--- src/rtl/uart_arb_pkg.sv ---
// Shared definitions for the two-requester UART transmit arbiter:
// line-lock state encoding and the line-feed character that ends a locked line.
package uart_arb_pkg;

  typedef enum logic [1:0] {
    IDLE  = 2'd0,
    LOCK0 = 2'd1,
    LOCK1 = 2'd2
  } arb_state_e;

  localparam logic [7:0] LF = 8'h0A;

endpackage

--- src/rtl/uart_arb_fifo.sv ---
// 8-bit synchronous FIFO, one per requester. FIFO_DEPTH must be a power of two
// so the read/write pointers wrap naturally at their bit width.
module uart_arb_fifo #(
  parameter int FIFO_DEPTH = 4
) (
  input  logic       clk,
  input  logic       rst,
  input  logic       push,
  input  logic [7:0] wdata,
  input  logic       pop,
  output logic [7:0] rdata,
  output logic       full,
  output logic       empty
);

  localparam int AW = $clog2(FIFO_DEPTH);

  logic [AW-1:0] wr_ptr_q, wr_ptr_d;
  logic [AW-1:0] rd_ptr_q, rd_ptr_d;
  logic [AW:0]   count_q, count_d;
  logic [7:0]    mem_q [FIFO_DEPTH];
  logic          do_push;
  logic          do_pop;

  assign full    = (count_q == (AW+1)'(FIFO_DEPTH));
  assign empty   = (count_q == '0);
  assign do_push = push & ~full;
  assign do_pop  = pop & ~empty;
  assign rdata   = mem_q[rd_ptr_q];

  // Pointer and occupancy update; push+pop together leaves the count alone.
  always_comb begin
    wr_ptr_d = wr_ptr_q;
    rd_ptr_d = rd_ptr_q;
    count_d  = count_q;
    if (do_push) begin
      wr_ptr_d = wr_ptr_q + AW'(1);
    end else begin
      wr_ptr_d = wr_ptr_q;
    end
    if (do_pop) begin
      rd_ptr_d = rd_ptr_q + AW'(1);
    end else begin
      rd_ptr_d = rd_ptr_q;
    end
    case ({do_push, do_pop})
      2'b10:   count_d = count_q + (AW+1)'(1);
      2'b01:   count_d = count_q - (AW+1)'(1);
      default: count_d = count_q;
    endcase
  end

  // Control state register.
  always_ff @(posedge clk or posedge rst) begin
    if (rst) begin
      wr_ptr_q <= '0;
      rd_ptr_q <= '0;
      count_q  <= '0;
    end else begin
      wr_ptr_q <= wr_ptr_d;
      rd_ptr_q <= rd_ptr_d;
      count_q  <= count_d;
    end
  end

  // Storage needs no reset: an entry is only read after it has been written.
  always_ff @(posedge clk) begin
    if (do_push) begin
      mem_q[wr_ptr_q] <= wdata;
    end
  end

endmodule

--- src/rtl/uart_tx_arbiter.sv ---
// Round-robin arbiter feeding one UART from a CPU and a monitor queue.
// Define UART_ARB_LINE_LOCK_EN to keep a requester's line together until LF.
module uart_tx_arbiter
  import uart_arb_pkg::*;
#(
  parameter int FIFO_DEPTH   = 4,
  parameter int LOCK_TIMEOUT = 1024
) (
  input  logic       clk,
  input  logic       rst,
  input  logic       req0_valid,
  input  logic [7:0] req0_char,
  output logic       req0_ready,
  input  logic       req1_valid,
  input  logic [7:0] req1_char,
  output logic       req1_ready,
  input  logic       uart_io_full,
  output logic [7:0] uart_io_char,
  output logic       uart_io_we,
  output logic       arb_owner,
  output logic       arb_busy,
  output logic       timeout_evt
);

  localparam int            CW      = $clog2(LOCK_TIMEOUT) + 1;
  localparam logic [CW-1:0] TO_LAST = CW'(LOCK_TIMEOUT - 1);

  arb_state_e    state_q, state_d;
  logic [CW-1:0] cnt_q, cnt_d;
  logic [7:0]    char_q, char_d;
  logic          we_q, we_d;
  logic          owner_q, owner_d;
  logic          evt_q, evt_d;

  logic       full0, full1, empty0, empty1;
  logic [7:0] rdata0, rdata1;
  logic       grant, grant_valid, pop, starve;
  logic [7:0] pop_char;

  uart_arb_fifo #(.FIFO_DEPTH(FIFO_DEPTH)) u_fifo0 (
    .clk   (clk),
    .rst   (rst),
    .push  (req0_valid),
    .wdata (req0_char),
    .pop   (pop & ~grant),
    .rdata (rdata0),
    .full  (full0),
    .empty (empty0)
  );

  uart_arb_fifo #(.FIFO_DEPTH(FIFO_DEPTH)) u_fifo1 (
    .clk   (clk),
    .rst   (rst),
    .push  (req1_valid),
    .wdata (req1_char),
    .pop   (pop & grant),
    .rdata (rdata1),
    .full  (full1),
    .empty (empty1)
  );

  assign req0_ready   = ~full0;
  assign req1_ready   = ~full1;
  assign uart_io_char = char_q;
  assign uart_io_we   = we_q;
  assign arb_owner    = owner_q;
  assign timeout_evt  = evt_q;
  assign arb_busy     = ~empty0 | ~empty1 | (state_q != IDLE);

  // Grant selection: a held lock pins the grant, otherwise alternate on contention.
  always_comb begin
    grant_valid = 1'b0;
    grant       = owner_q;
    case (state_q)
      LOCK0: begin
        grant_valid = ~empty0;
        grant       = 1'b0;
      end
      LOCK1: begin
        grant_valid = ~empty1;
        grant       = 1'b1;
      end
      IDLE: begin
        if (~empty0 && ~empty1) begin
          grant_valid = 1'b1;
          grant       = ~owner_q;
        end else if (~empty0) begin
          grant_valid = 1'b1;
          grant       = 1'b0;
        end else if (~empty1) begin
          grant_valid = 1'b1;
          grant       = 1'b1;
        end else begin
          grant_valid = 1'b0;
          grant       = owner_q;
        end
      end
      default: begin
        grant_valid = 1'b0;
        grant       = owner_q;
      end
    endcase
    pop      = grant_valid & ~uart_io_full;
    pop_char = grant ? rdata1 : rdata0;
  end

  // Output datapath: strobe and character follow a pop by one edge.
  always_comb begin
    we_d    = pop;
    char_d  = pop ? pop_char : char_q;
    owner_d = pop ? grant : owner_q;
  end

  // Line-lock machine. Without the lock macro IDLE is never left, so the
  // counter and timeout pulse stay at zero.
  always_comb begin
    state_d = state_q;
    cnt_d   = cnt_q;
    evt_d   = 1'b0;
    starve  = ((state_q == LOCK0) && empty0 && ~empty1) ||
              ((state_q == LOCK1) && empty1 && ~empty0);
    if (uart_io_full) begin
      state_d = state_q;
      cnt_d   = cnt_q;
    end else begin
      case (state_q)
        IDLE: begin
          cnt_d = '0;
          if (pop && (pop_char != LF)) begin
`ifdef UART_ARB_LINE_LOCK_EN
            state_d = grant ? LOCK1 : LOCK0;
`else
            state_d = IDLE;
`endif
          end else begin
            state_d = IDLE;
          end
        end
        LOCK0, LOCK1: begin
          if (pop) begin
            cnt_d   = '0;
            state_d = (pop_char == LF) ? IDLE : state_q;
          end else if (starve) begin
            if (cnt_q == TO_LAST) begin
              state_d = IDLE;
              evt_d   = 1'b1;
              cnt_d   = '0;
            end else begin
              cnt_d = cnt_q + CW'(1);
            end
          end else begin
            cnt_d = '0;
          end
        end
        default: begin
          state_d = IDLE;
          cnt_d   = '0;
        end
      endcase
    end
  end

  // Arbiter and output registers.
  always_ff @(posedge clk or posedge rst) begin
    if (rst) begin
      state_q <= IDLE;
      cnt_q   <= '0;
      char_q  <= 8'h00;
      we_q    <= 1'b0;
      owner_q <= 1'b1;
      evt_q   <= 1'b0;
    end else begin
      state_q <= state_d;
      cnt_q   <= cnt_d;
      char_q  <= char_d;
      we_q    <= we_d;
      owner_q <= owner_d;
      evt_q   <= evt_d;
    end
  end

endmodule

--- config.mk ---
export PLATFORM = ihp-sg13g2
export DESIGN_NAME = uart_tx_arbiter
export DESIGN_NICKNAME = d
export VERILOG_FILES = /design/src/rtl/uart_arb_pkg.sv /design/src/rtl/uart_arb_fifo.sv /design/src/rtl/uart_tx_arbiter.sv
export SDC_FILE = /design/constraint.sdc
export NUM_CORES = 1
export LEC_CHECK = 0
export ABC_CLOCK_PERIOD_IN_PS = 1500
export BUFFER_PORTS_ARGS = -buffer_cell sg13g2_buf_4
export CORE_MARGIN = 24
export CORE_UTILIZATION = 49
export DETAILED_ROUTE_END_ITERATION = 8
export PLACE_DENSITY = 0.72
export SLEW_MARGIN = 5
export SYNTH_ARGS = -nofsm -noshare
export SYNTH_HDL_FRONTEND = slang
export SYNTH_SLANG_ARGS = --single-unit
--- constraint.sdc ---
create_clock -name clk -period 1.5 [get_ports clk]
set_clock_uncertainty 0.05 [all_clocks]
set_input_delay 0.15 -clock clk [delete_from_list [all_inputs] [get_ports clk]]
set_output_delay 0.15 -clock clk [all_outputs]
set_load 0.05 [all_outputs]
# Word-level counts from Yosys, hierarchy flattened

Memories as Yosys holds them, arrays and structs flattened.
Cells that the tools add are included.

Output and inout bits: 14
Bits of input ports: 21
Bits in registers: 38
Memories: 2
Logic and storage cells: 95
Bits in writable memories: 64

Equality and inequality tests: 13
Reductions and logical operators: 14
Muxes and demuxes: 29
Bitwise logic cells: 16
$add $sub $neg: 9

Memories:

| name          | words | width | read ports | clocked after memory_dff | wr ports | RTL line            | text |
|---|---|---|---|---|---|---|---|
| u_fifo0.mem_q | 4     | 8     | 1          | 0                        | 1        | uart_arb_fifo.sv:21 | `logic [7:0] mem_q [FIFO_DEPTH];` |
| u_fifo1.mem_q | 4     | 8     | 1          | 0                        | 1        | uart_arb_fifo.sv:21 |  |

Operators with widths:

| kind                    | number |
|---|---|
| $mux W11                | 4 |
| $mux W1                 | 15 |
| $pmux W3 S2             | 2 |
| $add A11 B1 Y11 const B | 1 |
| $eq A11 B10 Y1 const B  | 1 |
| $mux W2                 | 5 |
| $ne A3 B3 Y1 const B    | 3 |
| $add A2 B1 Y2 const B   | 4 |
| $eq A8 B4 Y1 const B    | 1 |
| $mux W8                 | 1 |
| $and A1 B1 Y1           | 7 |
| $not A1 Y1              | 7 |
| $add A3 B1 Y3 const B   | 2 |
| $eq A2 B1 Y1 const B    | 3 |
| $eq A2 B2 Y1 const B    | 3 |
| $eq A3 B3 Y1 const B    | 2 |
| $logic_not A3 Y1        | 2 |
| $pmux W1 S3             | 2 |
| $reduce_bool A2 Y1      | 3 |
| $sub A3 B1 Y3 const B   | 2 |
| $logic_and A1 B1 Y1     | 5 |
| $reduce_and A4 Y1       | 1 |
| $logic_not A2 Y1        | 1 |
| $or A1 B1 Y1            | 2 |
| other kinds (2)         | 2 |

# Depth between registers and ports, before layout

Gate-level depths: netlist of the first run.

Depth after elaboration: 10
Gate-level depth with buffers: 6
Mapped depth without buffers: 5

# Hierarchy

From an unflattened synthesis of the first run, not the netlist that was laid out.

Cell total of the unflattened synthesis: 333
Area, all modules: 7965.2 µm²

By module, submodules not included:

| module                  | cells each | instances | area an instance (µm²) |
|---|---|---|---|
| uart_arb_fifo (u_fifo0) | 127        | 1         | 3394.7 |
| uart_arb_fifo (u_fifo1) | 126        | 1         | 3367.5 |
| uart_tx_arbiter         | 80         | 1         | 1202.9 |

# Least setup slack after synthesis of the first run

OpenSTA, ideal clock, no wires.

Kind: flip-flop to flip-flop
Start: register u_fifo1.count_q[0]
End: register char_q[0] (netlist: uart_io_char[0])
Data arrival time: 1018 ps
Cell stages (with the launch flop): 6
Buffers on the path: 0
Slack: 302 ps
Clock period less this slack: 1198 ps
Cell sequence: dfrbpq_1 nor3_1 nand2_1 nand2_1 inv_1 o21ai_1

Longest elaborated chain between the ends: 6
Elaborated cells between the ends (all ways): 13

Ends and longest elaborated chain:

| what                                                  | RTL line                                                            | text |
|---|---|---|
| start, declared                                       | uart_arb_fifo.sv:20                                                 | `logic [AW:0] count_q, count_d;` |
| start signal, assigned                                | uart_arb_fifo.sv:62                                                 | `count_q <= count_d;` |
| $logic_not A3 Y1 *                                    | uart_arb_fifo.sv:26                                                 | `assign empty = (count_q == '0);` |
| $mux W1 / $not A1 Y1 (equally long branches)          | uart_tx_arbiter.sv:90, uart_tx_arbiter.sv:80, uart_tx_arbiter.sv:84 |  |
| $mux W1 / $logic_and A1 B1 Y1 (equally long branches) | uart_tx_arbiter.sv:87, uart_tx_arbiter.sv:84                        |  |
| $mux W1                                               | uart_tx_arbiter.sv:84                                               | `if (~empty0 && ~empty1) begin` |
| $pmux W1 S3 *                                         | uart_tx_arbiter.sv:74                                               | `case (state_q)` |
| $and A1 B1 Y1 *                                       | uart_tx_arbiter.sv:103                                              | `pop = grant_valid & ~uart_io_full;` |
| named net pop                                         | uart_tx_arbiter.sv:37                                               | `logic grant, grant_valid, pop, starve;` |
| end signal, assigned                                  | uart_tx_arbiter.sv:175                                              | `char_q <= char_d;` |
| end, declared                                         | uart_tx_arbiter.sv:30                                               | `logic [7:0] char_q, char_d;` |

Mark *: on every way through the listed nets, which the timed path passes. The rest lies on a longest branch.
A chain may end at the register's enable or synchronous reset.

# Worst setup path after layout of the first run

Start: register u_fifo1.count_q[0]
End: memory u_fifo1.mem_q[3][5]

Longest elaborated chain between the ends: 5

Ends and longest elaborated chain:

| what                          | RTL line            | text |
|---|---|---|
| $eq A3 B3 Y1                  | uart_arb_fifo.sv:25 | `assign full = (count_q == (AW+1)'(FIFO_DEPTH));` |
| $not A1 Y1                    | uart_arb_fifo.sv:27 | `assign do_push = push & ~full;` |
| $and A1 B1 Y1                 | uart_arb_fifo.sv:27 |  |
| $mux W1                       | uart_arb_fifo.sv:68 | `if (do_push) begin` |
| $mux W1 (not written as such) | uart_arb_fifo.sv:69 | `mem_q[wr_ptr_q] <= wdata;` |
| end, declared                 | uart_arb_fifo.sv:21 |  |

No other way between the ends.

==> metrics.md, run 1 <==
| Metric | Value |
|---|---|
| Outcome | `finished with violations` |
| # nets final | `437` |
| Metal2 wire length | `5940 um` |
| Endpoint type of the worst setup path | `flop` |
| #FFs+latches synth | `88` |
| Syn avg cell area | `25.8 um2` |
| Cell accounting for the most synthesized area | `dfrbpq_1` |
| Setup TNS | `0 ns` |
| Worst Path Max Fanout | `8` |
| Hold WS | `0.0611 ns` |
| Vias in the first global route | `2,652` |
| Syn. warnings | `1` |
| Pleak | `395 nW` |
| GRT Util Overall | `0.0548` |
| Die W | `169 um` |
| Worst-path clk slew | `0.03 ns` |
| Failing checks | `max-fanout violations` |
| CP required | `1.67 ns` |
| DRC | `0` |
| Hold Crit Class | `primary input to flop` |
| Die Area | `28,500 um2` |
| Synth top cells by count | `dfrbpq_1 (88), mux2_1 (65), mux4_1 (16)` |
| Final setup vio count | `0` |
| Post-place setup slack | `0.0835 ns` |
| DR vias/cell | `5.57` |
| Unrepaired setup endpoints after global routing | `false` |
| Distinct cells, synth | `30` |
| Initial antenna violation count | `0` |
| Worst hold path depth | `4` |
| Main synth FF type | `dfrbpq_1` |
| Well Taps | `0` |
| CTS tree | `done` |
| Grt ovf | `0` |
| Largest net degree at the start of global routing | `17` |
| Count leader, synth | `dfrbpq_1` |
| Sequential area share after synthesis | `0.602` |
| Skew-Pair Late Insertion Delay | `0.34 ns` |
| CTS buffer count | `17` |
| Worst-Margin Slew | `0.561 ns` |
| Final wirelength | `10,800 um` |
| Final HPWL DP | `8010 um` |
| Non-Filler Instances | `422` |
| Slew Viols, Final | `0` |
| Clk root buf | `buf_4` |
| FP Rows | `31` |
| R2R depth | `4` |
| Die Y | `169 um` |
| Pins over their fanout limit | `1` |
| Kind of critical path | `flop to flop` |
| Area Growth Syn to Fin | `24.0%` |
| Share of cells above drive strength 1 | `0.156` |
| Final GP Congestion | `0.516` |
| Placed Instances | `377` |
| Main area contributors after synthesis | `dfrbpq_1 (60%), mux2_1 (16%), mux4_1 (8.5%)` |
| I/O pin total | `35` |
| Final hold vios | `0` |
| Min cycle time layout | `1.36 ns` |
| DR top layer | `Metal4` |
| H-tree levels | `4` |
| Final period utilization | `0.907` |
| Power density cells | `1060 nW/um2` |
| Initial DRC count | `123` |
| WP data arrival | `1.53 ns` |
| Critical path launch point type | `flop` |
| Post-synthesis instance total | `277` |
| Initial Utilization | `0.507` |
| Post-synth design cell area | `7160 um2` |
| Maxcap violations | `0` |
| Post-synth top area share | `0.602` |
| Fmax | `0.735 GHz` |
| Fin worst setup slack | `0.139 ns` |
| Port bufs | `33` |
| Metal4 routed wirelength | `16 um` |
| ANT nets after route | `0` |
| Antenna cells | `0` |
| First-pass GRT wire length | `17,400 um` |
| DRT Pass-1 Iters | `4` |
| Fillcell total | `672` |
| Deepest clock path buffer count | `2` |
| Metal3 wire len | `4840 um` |
| Wire per inst | `25.6 um` |
| Max_slew headroom | `0.776` |
| Final Power | `9.42 mW` |
| Core box area | `14,100 um2` |
| Via count | `2,350` |
| Worst VDD drop | `9750 uV` |
| Clock sink total | `88` |
-- layout make-up --
type	count	area (um2)	share of cell area
clock buffer	17	392	0.0441
clock inverter	8	43.5	0.00490
inverter	16	88.9	0.0100
multi-input combinational	157	2600	0.293
sequential	88	4310	0.485
tie	65	472	0.0531
timing repair buffer	71	973	0.109
-- metrics by stage --
step,instance area (um2),utilization
final,8880,0.629
after global routing,8880,0.629
after CTS,8860,0.627
after detailed placement,8140,0.577
after global placement,8140,0.577
after floorplan,7620,-
-- state kept, by name, summed over array words and instances (netlist names), 2 cells and up --
name / count
u_fifo0.wr_ptr_q: 2
u_fifo1.mem_q: 32
u_fifo1.wr_ptr_q: 2
u_fifo1.count_q: 3
u_fifo1.rd_ptr_q: 2
u_fifo0.mem_q: 32
u_fifo0.count_q: 3
u_fifo0.rd_ptr_q: 2
uart_io_char: 8
-- layer usage --
layer,up-vias,GRT usage
Metal4,0,0
Metal1,1301,-
Metal3,6,0.0887
Metal5,-,0
Metal2,1043,0.136
-- cells in the final DEF (no fill, tap or decap), drive strengths merged, types with 2 or more instances in the layout --
cell type    count
xor2             3
nor3             4
xnor2           11
inv             24
buf             71
nand3            4
dlygate4sd3     17
nand2            9
nand3b           2
tiehi           64
nor2             7
dfrbpq          88
a22oi            9
or2              2
mux2            65
and2             3
mux4            16
a21oi            7
o21ai           10
-- path summary, 6_finish.rpt --
check | startpoint | endpoint | slack [ns]
max reg2reg | u_fifo1.count_q[0]$_DFFE_PP0P_ | u_fifo1.mem_q[3][5]$_DFFE_PP_ | 0.14
min reg2reg | uart_io_char[7]$_DFFE_PP0P_ | uart_io_char[7]$_DFFE_PP0P_ | 0.26
max in group asynchronous | rst | u_fifo1.rd_ptr_q[0]$_DFFE_PP0P_ | 1.04
min in group asynchronous | rst | uart_io_we$_DFF_PP0_ | 0.11
min | req1_valid | u_fifo1.count_q[1]$_DFFE_PP0P_ | 0.06
max | u_fifo1.count_q[0]$_DFFE_PP0P_ | u_fifo1.mem_q[3][5]$_DFFE_PP_ | 0.14
-- where the power goes --
part	internal (mW)	switching (mW)
Sequential	4.80	0.529
Clock	0.821	0.577
Combinational	1.62	1.07
-- worst max-delay path, stage by stage, from the launching register on --
cell and delay, ns:
dfrbpq_1 0.26, nor2_2 0.08, a21oi_2 0.13, nand3_1 0.48, mux2_1 0.24
-- kinds of logic (layout without fill, tap and decap cells) --
kind of cell              count (synthesis)  count (layout)  synth area share
DFF                                      88              88             0.602
muxes                                    81              81             0.250
and+or+nand+nor                          34              34            0.0446
buffers and inverters                    30             112            0.0324
AOI/OAI and AO/OA                        28              28            0.0405
xor gates and xnor gates                 14              14            0.0284
other                                     2              65           0.00203
-- repair_timing --
| action | in CTS | in global routing |
|---|---|---|
| setup buffers | 0 | 3 |
| resized for setup | 0 | 0 |
| setup endpoints to repair | 0 | 5 |
| endpoints found under the hold margin | 65 | 0 |
| hold buffers | 17 | 0 |
No activity file was read; power rests on OpenSTA's default activity.
==> run 2, diff against run 1 <==
--- a/config.mk
+++ b/config.mk
@@ -5,6 +5,7 @@
 export SDC_FILE = /design/constraint.sdc
 export NUM_CORES = 1
 export LEC_CHECK = 0
+export ABC_AREA = 1
 export ABC_CLOCK_PERIOD_IN_PS = 1500
 export BUFFER_PORTS_ARGS = -buffer_cell sg13g2_buf_4
 export CORE_MARGIN = 24
==> run 2 against run 1 <==
Sequential cell count unchanged. Sequential share of layout area down 0.82 points. Final area up 1.7%. Maximum frequency up 4.5%. Cell count up 44%. Hold slack worse by 0.051 ns. The run still ends with max-fanout violations unresolved. Setup slack better by 0.059 ns. Largest cell class unchanged. Critical path type unchanged. Non-clock buffer count up 8.
==> metrics.md, run 2 <==
| Metric | Value |
|---|---|
| Outcome | `finished with violations (unchanged)` |
| Failing checks | `max-fanout violations (unchanged)` |
| CP max stage delay | `0.28 ns (was 0.48 ns)` |
| Die Area | `29,600 um2 (was 28,500 um2)` |
| Grt ovf | `0 (unchanged)` |
| Post-synth design cell area | `7540 um2 (was 7160 um2)` |
| Final hold vios | `0 (unchanged)` |
| Share of cells above drive strength 1 | `0.117 (was 0.156)` |
| GRT Util Overall | `0.0592 (was 0.0548)` |
| Synth top cells by count | `nand2_1 (123), o21ai_1 (93), dfrbpq_1 (88) (was dfrbpq_1 (88), mux2_1 (65), mux4_1 (16))` |
| Power density cells | `991 nW/um2 (was 1060 nW/um2)` |
| Initial DRC count | `188 (was 123)` |
| CTS tree | `done (unchanged)` |
| Main area contributors after synthesis | `dfrbpq_1 (57%), nand2_1 (12%), o21ai_1 (11%) (was dfrbpq_1 (60%), mux2_1 (16%), mux4_1 (8.5%))` |
| Final instance area | `9030 um2 (was 8880 um2)` |
| Unrepaired setup endpoints after global routing | `false (unchanged)` |
| Post-place setup slack | `0.161 ns (was 0.0835 ns)` |
| Core box area | `15,000 um2 (was 14,100 um2)` |
| Worst-path clk slew | `0.03 ns (about the same)` |
| Most common cell after layout, fill and taps aside | `nand2_1 (was dfrbpq_1)` |
| R2R Path Start | `u_fifo0.count_q[0]$_DFFE_PP0P_ (was u_fifo1.count_q[0]$_DFFE_PP0P_)` |
| Reg2Reg Capture Point | `u_fifo0.mem_q[1][4]$_DFFE_PP_ (was u_fifo1.mem_q[3][5]$_DFFE_PP_)` |
| Final setup vio count | `0 (unchanged)` |
| Final HPWL DP | `9650 um (was 8010 um)` |
| Final period utilization | `0.868 (was 0.907)` |
| Initial Utilization | `0.504 (was 0.507)` |
| Final wirelength | `12,500 um (was 10,800 um)` |
| Vias in the first global route | `3,352 (was 2,652)` |
| Final GP Congestion | `0.495 (was 0.516)` |
| Main synth FF type | `dfrbpq_1 (unchanged)` |
| Maxcap violations | `0 (unchanged)` |
| # nets final | `623 (was 437)` |
| Metal2 wire length | `6860 um (was 5940 um)` |
| Via count | `3,287 (was 2,350)` |
| Post-synth top area share | `0.572 (was 0.602)` |
| Area Growth Syn to Fin | `19.8% (was 24.0%)` |
| Pleak | `419 nW (was 395 nW)` |
| Die Y | `172 um (was 169 um)` |
| Crit-path most repeated cell | `nand2_1` |
| Min cycle time layout | `1.30 ns (was 1.36 ns)` |
| Worst R2R Setup Slack | `0.20 ns (was 0.14 ns)` |
| Skew-Pair Late Insertion Delay | `0.33 ns (was 0.34 ns)` |
| Pins over their fanout limit | `1 (unchanged)` |
| Post-synthesis instance total | `466 (was 277)` |
| Slew Viols, Final | `0 (unchanged)` |
| DR vias/cell | `5.41 (was 5.57)` |
| Syn avg cell area | `16.2 um2 (was 25.8 um2)` |
| Critical path launch point type | `flop (unchanged)` |
| Hold Crit Class | `primary input to flop (unchanged)` |
| WP data arrival | `1.47 ns (was 1.53 ns)` |
| Largest net degree at the start of global routing | `17 (unchanged)` |
| Setup TNS | `0 ns (unchanged)` |
| Count leader, synth | `nand2_1 (was dfrbpq_1)` |
| DRT Pass-1 Iters | `4 (unchanged)` |
| H-tree levels | `4 (unchanged)` |
| R2R depth | `8 (was 4)` |
| Antenna cells | `0 (unchanged)` |
| Crit path capture | `u_fifo0.mem_q[1][4]$_DFFE_PP_ (was u_fifo1.mem_q[3][5]$_DFFE_PP_)` |
| CP max stage cell | `nand3_1 (unchanged)` |
| Port bufs | `33 (unchanged)` |
| Setup crit start | `u_fifo0.count_q[0]$_DFFE_PP0P_ (was u_fifo1.count_q[0]$_DFFE_PP0P_)` |
| Initial antenna violation count | `0 (unchanged)` |
| Worst Path Max Fanout | `8 (unchanged)` |
| Clk root buf | `buf_4 (unchanged)` |
| First-pass GRT wire length | `20,100 um (was 17,400 um)` |
| Worst-Margin Slew | `0.308 ns (was 0.561 ns)` |
| Fin worst setup slack | `0.198 ns (was 0.139 ns)` |
| Number of gates resized after CTS | `0 (unchanged)` |
| Endpoint type of the worst setup path | `flop (unchanged)` |
| Commonest cells after routing, fill and taps aside | `nand2_1 (123), o21ai_1 (93), dfrbpq_1 (88), tiehi (64), inv_1 (49) (was dfrbpq_1 (88), mux2_1 (65), tiehi (64), buf_4 (35), inv_1 (23))` |
| FP Rows | `32 (was 31)` |
| Syn. warnings | `1 (unchanged)` |
| Well Taps | `0 (unchanged)` |
| CP required | `1.66 ns (was 1.67 ns)` |
| Metal3 wire len | `5260 um (was 4840 um)` |
| Worst VDD drop | `18,100 uV (was 9750 uV)` |
| Kind of critical path | `flop to flop (unchanged)` |
| Deepest clock path buffer count | `2 (unchanged)` |
| Area post-placement | `8390 um2 (was 8140 um2)` |
| Cell accounting for the most synthesized area | `dfrbpq_1 (unchanged)` |
| ANT nets after route | `0 (unchanged)` |
| Fmax | `0.768 GHz (was 0.735 GHz)` |
| Sequential area share after synthesis | `0.572 (was 0.602)` |
| Metal4 routed wirelength | `352 um (was 16 um)` |
| Crit-path cells | `nor2_2, nand2_1, nand2_2, inv_2, nand3_1, buf_2, nand2_1, o21ai_1 (was nor2_2, a21oi_2, nand3_1, mux2_1)` |
| Max_slew headroom | `0.877 (was 0.776)` |
| Wire per inst | `20.5 um (was 25.6 um)` |
| DRC | `0 (unchanged)` |
| I/O pin total | `35 (unchanged)` |
| Clock sink total | `88 (unchanged)` |
| Die W | `172 um (was 169 um)` |
| #FFs+latches synth | `88 (unchanged)` |
| Distinct cells, synth | `20 (was 30)` |
| CTS buffer count | `17 (unchanged)` |
[run 2: cell count changes after synthesis, moves of 9 or more]
cell,previous run,this run
nor2_1,4,13
mux4_1,16,0
o21ai_1,10,93
inv_1,15,41
nand3_1,4,20
a21oi_1,5,24
nand2_1,9,123
mux2_1,65,0
[run 2: metrics by stage]
| stage | power (mW) | instances | hold slack [ns] | utilization |
|---|---|---|---|---|
| final | 8.95 | 608 | 0.0100 | 0.603 |
| after global routing | 9.47 | 608 | 0.0000680 | 0.603 |
| after floorplan | 6.88 | 529 | 0.187 | - |
| after CTS | 8.98 | 602 | 0.00177 | 0.598 |
| after detailed placement | 7.54 | 569 | 0.231 | 0.560 |
| after global placement | 7.42 | 569 | 0.228 | 0.560 |
[run 2: layout make-up]
cell class                      count  area (um2)
Clock buffer                       17         392
Clock inverter                      8        43.5
Fill cell                         808        5950
Inverter                           44         245
Multi-Input combinational cell    307        2640
Sequential cell                    88        4310
Tie cell                           65         472
Timing Repair Buffer               79         931
[run 2: worst min-delay path by stage]
| stage | depth (start not counted) | slack (ns) | end | startpoint |
|---|---|---|---|---|
| 5_1_grt | 3 | 0.00007 | u_fifo0.mem_q[1][2]$_DFFE_PP_ | req0_char[2] |
| 3_5_place_dp | 2 | 0.23 | u_fifo1.mem_q[2][7]$_DFFE_PP_ | u_fifo1.mem_q[2][7]$_DFFE_PP_ |
| 3_3_place_gp | 2 | 0.23 | u_fifo1.mem_q[3][3]$_DFFE_PP_ | u_fifo1.mem_q[3][3]$_DFFE_PP_ |
| 4_1_cts | 3 | 0.002 | u_fifo1.mem_q[3][7]$_DFFE_PP_ | req1_char[7] |
| 6_report | 3 | 0.01 | u_fifo0.mem_q[3][2]$_DFFE_PP_ | req0_char[2] |
| 2_1_floorplan | 1 | 0.19 | uart_io_we$_DFF_PP0_ | uart_io_full |
[run 2: report_power, final]
part,internal (mW),switching (mW)
Combinational,0.905,1.53
Sequential,4.68,0.434
Clock,0.820,0.585
[run 2: what timing repair did]
action / 4_1_cts / 5_1_grt
hold buffers: 8 / 3
setup endpoints to repair: 0 / 1
setup buffers: 0 / 3
hold endpoints to repair: 12 / 5
[run 2: layer usage]
metal	part of all wire	vias up	GRT usage
Metal5	0	-	0
Metal4	0.028	0	0.00323
Metal3	0.42	54	0.0915
Metal2	0.55	1431	0.149
Metal1	-	1802	-
[run 2: critical path: cells and delay by family (launching register included)]
family	cells	cell delay [ns]
and+or+nand+nor	5	0.59
buffers and inverters	2	0.29
DFF	1	0.21
AOI/OAI and AO/OA	1	0.04
[run 2: cell families after synthesis]
logic type / count (synthesis) / synth area share
buffers and inverters: 69 / 0.0765
DFF: 88 / 0.572
and+or+nand+nor: 172 / 0.179
AOI/OAI and AO/OA: 125 / 0.152
other: 2 / 0.00192
xor gates and xnor gates: 10 / 0.0192
==> run 3, diff against run 2 <==
--- a/config.mk
+++ b/config.mk
@@ -6,7 +6,7 @@
 export NUM_CORES = 1
 export LEC_CHECK = 0
 export ABC_AREA = 1
-export ABC_CLOCK_PERIOD_IN_PS = 1500
+export ABC_CLOCK_PERIOD_IN_PS = 1470
 export BUFFER_PORTS_ARGS = -buffer_cell sg13g2_buf_4
 export CORE_MARGIN = 24
 export CORE_UTILIZATION = 49
==> constraint.sdc (replaced) <==
create_clock -name clk -period 1.47 [get_ports clk]
set_clock_uncertainty 0.05 [all_clocks]
set_input_delay 0.147 -clock clk [delete_from_list [all_inputs] [get_ports clk]]
set_output_delay 0.147 -clock clk [all_outputs]
set_load 0.05 [all_outputs]
==> run 3 against run 2 <==
The flow still finishes with violations (max-fanout violations). Global-route usage is essentially flat. First-iteration DRC count shrank 25%. Via count shrank 0.67%. Critical path depth shrank 1. Register-to-register slack lost 0.02 ns. Die area is the same. Combinational power grew 2%. Setup slack lost 0.025 ns. Hold slack gained 0.0018 ns. Maximum frequency grew 0.41%. Cell count grew 1.5%. Critical endpoint is now u_fifo0.mem_q[2][7]$_DFFE_PP_.
==> metrics.md, run 3 (synthesized netlist as in run 2, its figures left out) <==
| Metric | Value |
|---|---|
| Largest delay share family, worst path | `simple AND/OR/NAND/NOR gates (unchanged)` |
| Pins over their fanout limit | `1 (unchanged)` |
| H-tree levels | `4 (unchanged)` |
| Share of cells above drive strength 1 | `0.117 (about the same)` |
| CP max stage delay | `0.29 ns (was 0.28 ns)` |
| Final HPWL DP | `9300 um (was 9650 um)` |
| Final period utilization | `0.882 (was 0.868)` |
| CTS tree | `done (unchanged)` |
| DRT Pass-1 Iters | `4 (unchanged)` |
| Setup TNS | `0 ns (unchanged)` |
| ANT nets after route | `0 (unchanged)` |
| Worst-Margin Slew | `0.314 ns (was 0.308 ns)` |
| Deepest clock path buffer count | `2 (unchanged)` |
| Fillcell total | `815 (was 808)` |
| Worst-path clk slew | `0.03 ns (about the same)` |
| Crit-path cells | `nor2_2, nand2_1, nand2_2, inv_2, nand3_1, buf_4, o21ai_1 (was nor2_2, nand2_1, nand2_2, inv_2, nand3_1, buf_2, nand2_1, o21ai_1)` |
| R2R depth | `7 (was 8)` |
| Initial antenna violation count | `0 (unchanged)` |
| Sequential cell area | `4310 um2 (unchanged)` |
| Commonest cells after routing, fill and taps aside | `nand2_1 (123), o21ai_1 (93), dfrbpq_1 (88), tiehi (64), inv_1 (49) (unchanged)` |
| Worst hold path depth | `3 (unchanged)` |
| Multi-input logic area | `2640 um2 (unchanged)` |
| WP data arrival | `1.45 ns (was 1.47 ns)` |
| Port bufs | `33 (unchanged)` |
| Final hold vios | `0 (unchanged)` |
| Fmax | `0.771 GHz (was 0.768 GHz)` |
| Die Area | `29,600 um2 (unchanged)` |
| Maxcap violations | `0 (unchanged)` |
| Well Taps | `0 (unchanged)` |
| Clock sink total | `88 (unchanged)` |
| Final Power | `9.11 mW (was 8.95 mW)` |
| Slew Viols, Final | `0 (unchanged)` |
| DR vias/cell | `5.29 (was 5.41)` |
| # nets final | `632 (was 623)` |
| Area Growth Syn to Fin | `21.5% (was 19.8%)` |
| Antenna cells | `0 (unchanged)` |
| Outcome | `finished with violations (unchanged)` |
| Die W | `172 um (unchanged)` |
| Most common cell after layout, fill and taps aside | `nand2_1 (unchanged)` |
| Worst Path Max Fanout | `8 (unchanged)` |
| Number of gates resized after CTS | `0 (unchanged)` |
| Unrepaired setup endpoints after global routing | `false (unchanged)` |
| Min cycle time layout | `1.30 ns (about the same)` |
| First-pass GRT wire length | `19,900 um (was 20,100 um)` |
| Final setup vio count | `0 (unchanged)` |
| Vias in the first global route | `3,345 (was 3,352)` |
| Hold Crit Class | `primary input to flop (unchanged)` |
| Via count | `3,265 (was 3,287)` |
| Final GP Congestion | `0.496 (was 0.495)` |
| Kind of critical path | `flop to flop (unchanged)` |
| DRC | `0 (unchanged)` |
| Skew-Pair Late Insertion Delay | `0.33 ns (about the same)` |
| Power density cells | `994 nW/um2 (was 991 nW/um2)` |
| FP Rows | `32 (unchanged)` |
| Failing checks | `max-fanout violations (unchanged)` |
| Clk root buf | `buf_4 (unchanged)` |
| Grt ovf | `0 (unchanged)` |
| Die Y | `172 um (unchanged)` |
| CP max stage cell | `nand3_1 (unchanged)` |
| Pleak | `413 nW (was 419 nW)` |
| I/O pin total | `35 (unchanged)` |
| CTS buffer count | `17 (unchanged)` |
| Critical path launch point type | `flop (unchanged)` |
| Instance count on the critical path | `7 (was 8)` |
| GRT Util Overall | `0.0590 (was 0.0592)` |
| Initial Utilization | `0.504 (unchanged)` |
| Initial DRC count | `141 (was 188)` |
| Endpoint type of the worst setup path | `flop (unchanged)` |
| Worst path bufs/invs | `2 (unchanged)` |
| Wire per inst | `19.5 um (was 20.5 um)` |
| Hold WS | `0.0119 ns (was 0.0100 ns)` |
| Final wirelength | `12,000 um (was 12,500 um)` |
| Largest net degree at the start of global routing | `17 (unchanged)` |
| Core box area | `15,000 um2 (unchanged)` |
| Worst VDD drop | `19,200 uV (was 18,100 uV)` |
| Max_slew headroom | `0.875 (was 0.877)` |
| CP required | `1.62 ns (was 1.66 ns)` |
| Finished Core Util | `0.612 (was 0.603)` |
run 3: path summary, 6_finish.rpt:
check,startpoint,to,slack (ns)
worst max register to register,u_fifo0.count_q[0]$_DFFE_PP0P_,u_fifo0.mem_q[2][7]$_DFFE_PP_,0.17
worst min register to register,u_fifo1.mem_q[0][6]$_DFFE_PP_,u_fifo1.mem_q[0][6]$_DFFE_PP_,0.24
max in group asynchronous,rst,u_fifo1.rd_ptr_q[1]$_DFFE_PP0P_,1.00
min in group asynchronous,rst,u_fifo1.wr_ptr_q[1]$_DFFE_PP0P_,0.08
worst max-delay path,u_fifo0.count_q[0]$_DFFE_PP0P_,u_fifo0.mem_q[2][7]$_DFFE_PP_,0.17
worst min-delay path,req1_char[6],u_fifo1.mem_q[0][6]$_DFFE_PP_,0.01
run 3: timing repair:
item	in CTS	in global routing
hold endpoints to repair	33	3
endpoints found under the setup margin	0	3
hold buffers	14	3
setup buffers	0	7
run 3: metrics by stage:
stage	cells	setup WS (ns)	cell area, um2
2_1_floorplan	529	0.214	8000
3_3_place_gp	568	0.240	8390
3_5_place_dp	568	0.160	8390
4_1_cts	607	0.141	9050
5_1_grt	617	0.0381	9170
6_report	617	0.173	9170
run 3: final cells by class:
class | instances | share of cell area
Tie cell | 65 | 0.0515
Multi-Input combinational cell | 307 | 0.288
Clock buffer | 17 | 0.0428
Timing Repair Buffer | 88 | 0.116
Sequential cell | 88 | 0.470
Inverter | 44 | 0.0267
Clock inverter | 8 | 0.00475
run 3: per-layer routing:
metal | routed length [um] | vias to the layer above | track usage
Metal2 | 6490 | 1408 | 0.147
Metal5 | 0 | - | 0
Metal4 | 258 | 0 | 0.00138
Metal3 | 5270 | 41 | 0.0934
Metal1 | - | 1816 | -
run 3: tightest hold or removal path, delay by kind of cell:
family | cells | cell delay [ns]
compound gates | 1 | 0.08
buf+inv | 2 | 0.14
run 3: power breakdown:
| group | switching [mW] | internal, mW | total [mW] |
|---|---|---|---|
| Clock | 0.597 | 0.837 | 1.43 |
| Combinational | 1.52 | 0.948 | 2.47 |
| Sequential | 0.428 | 4.78 | 5.20 |
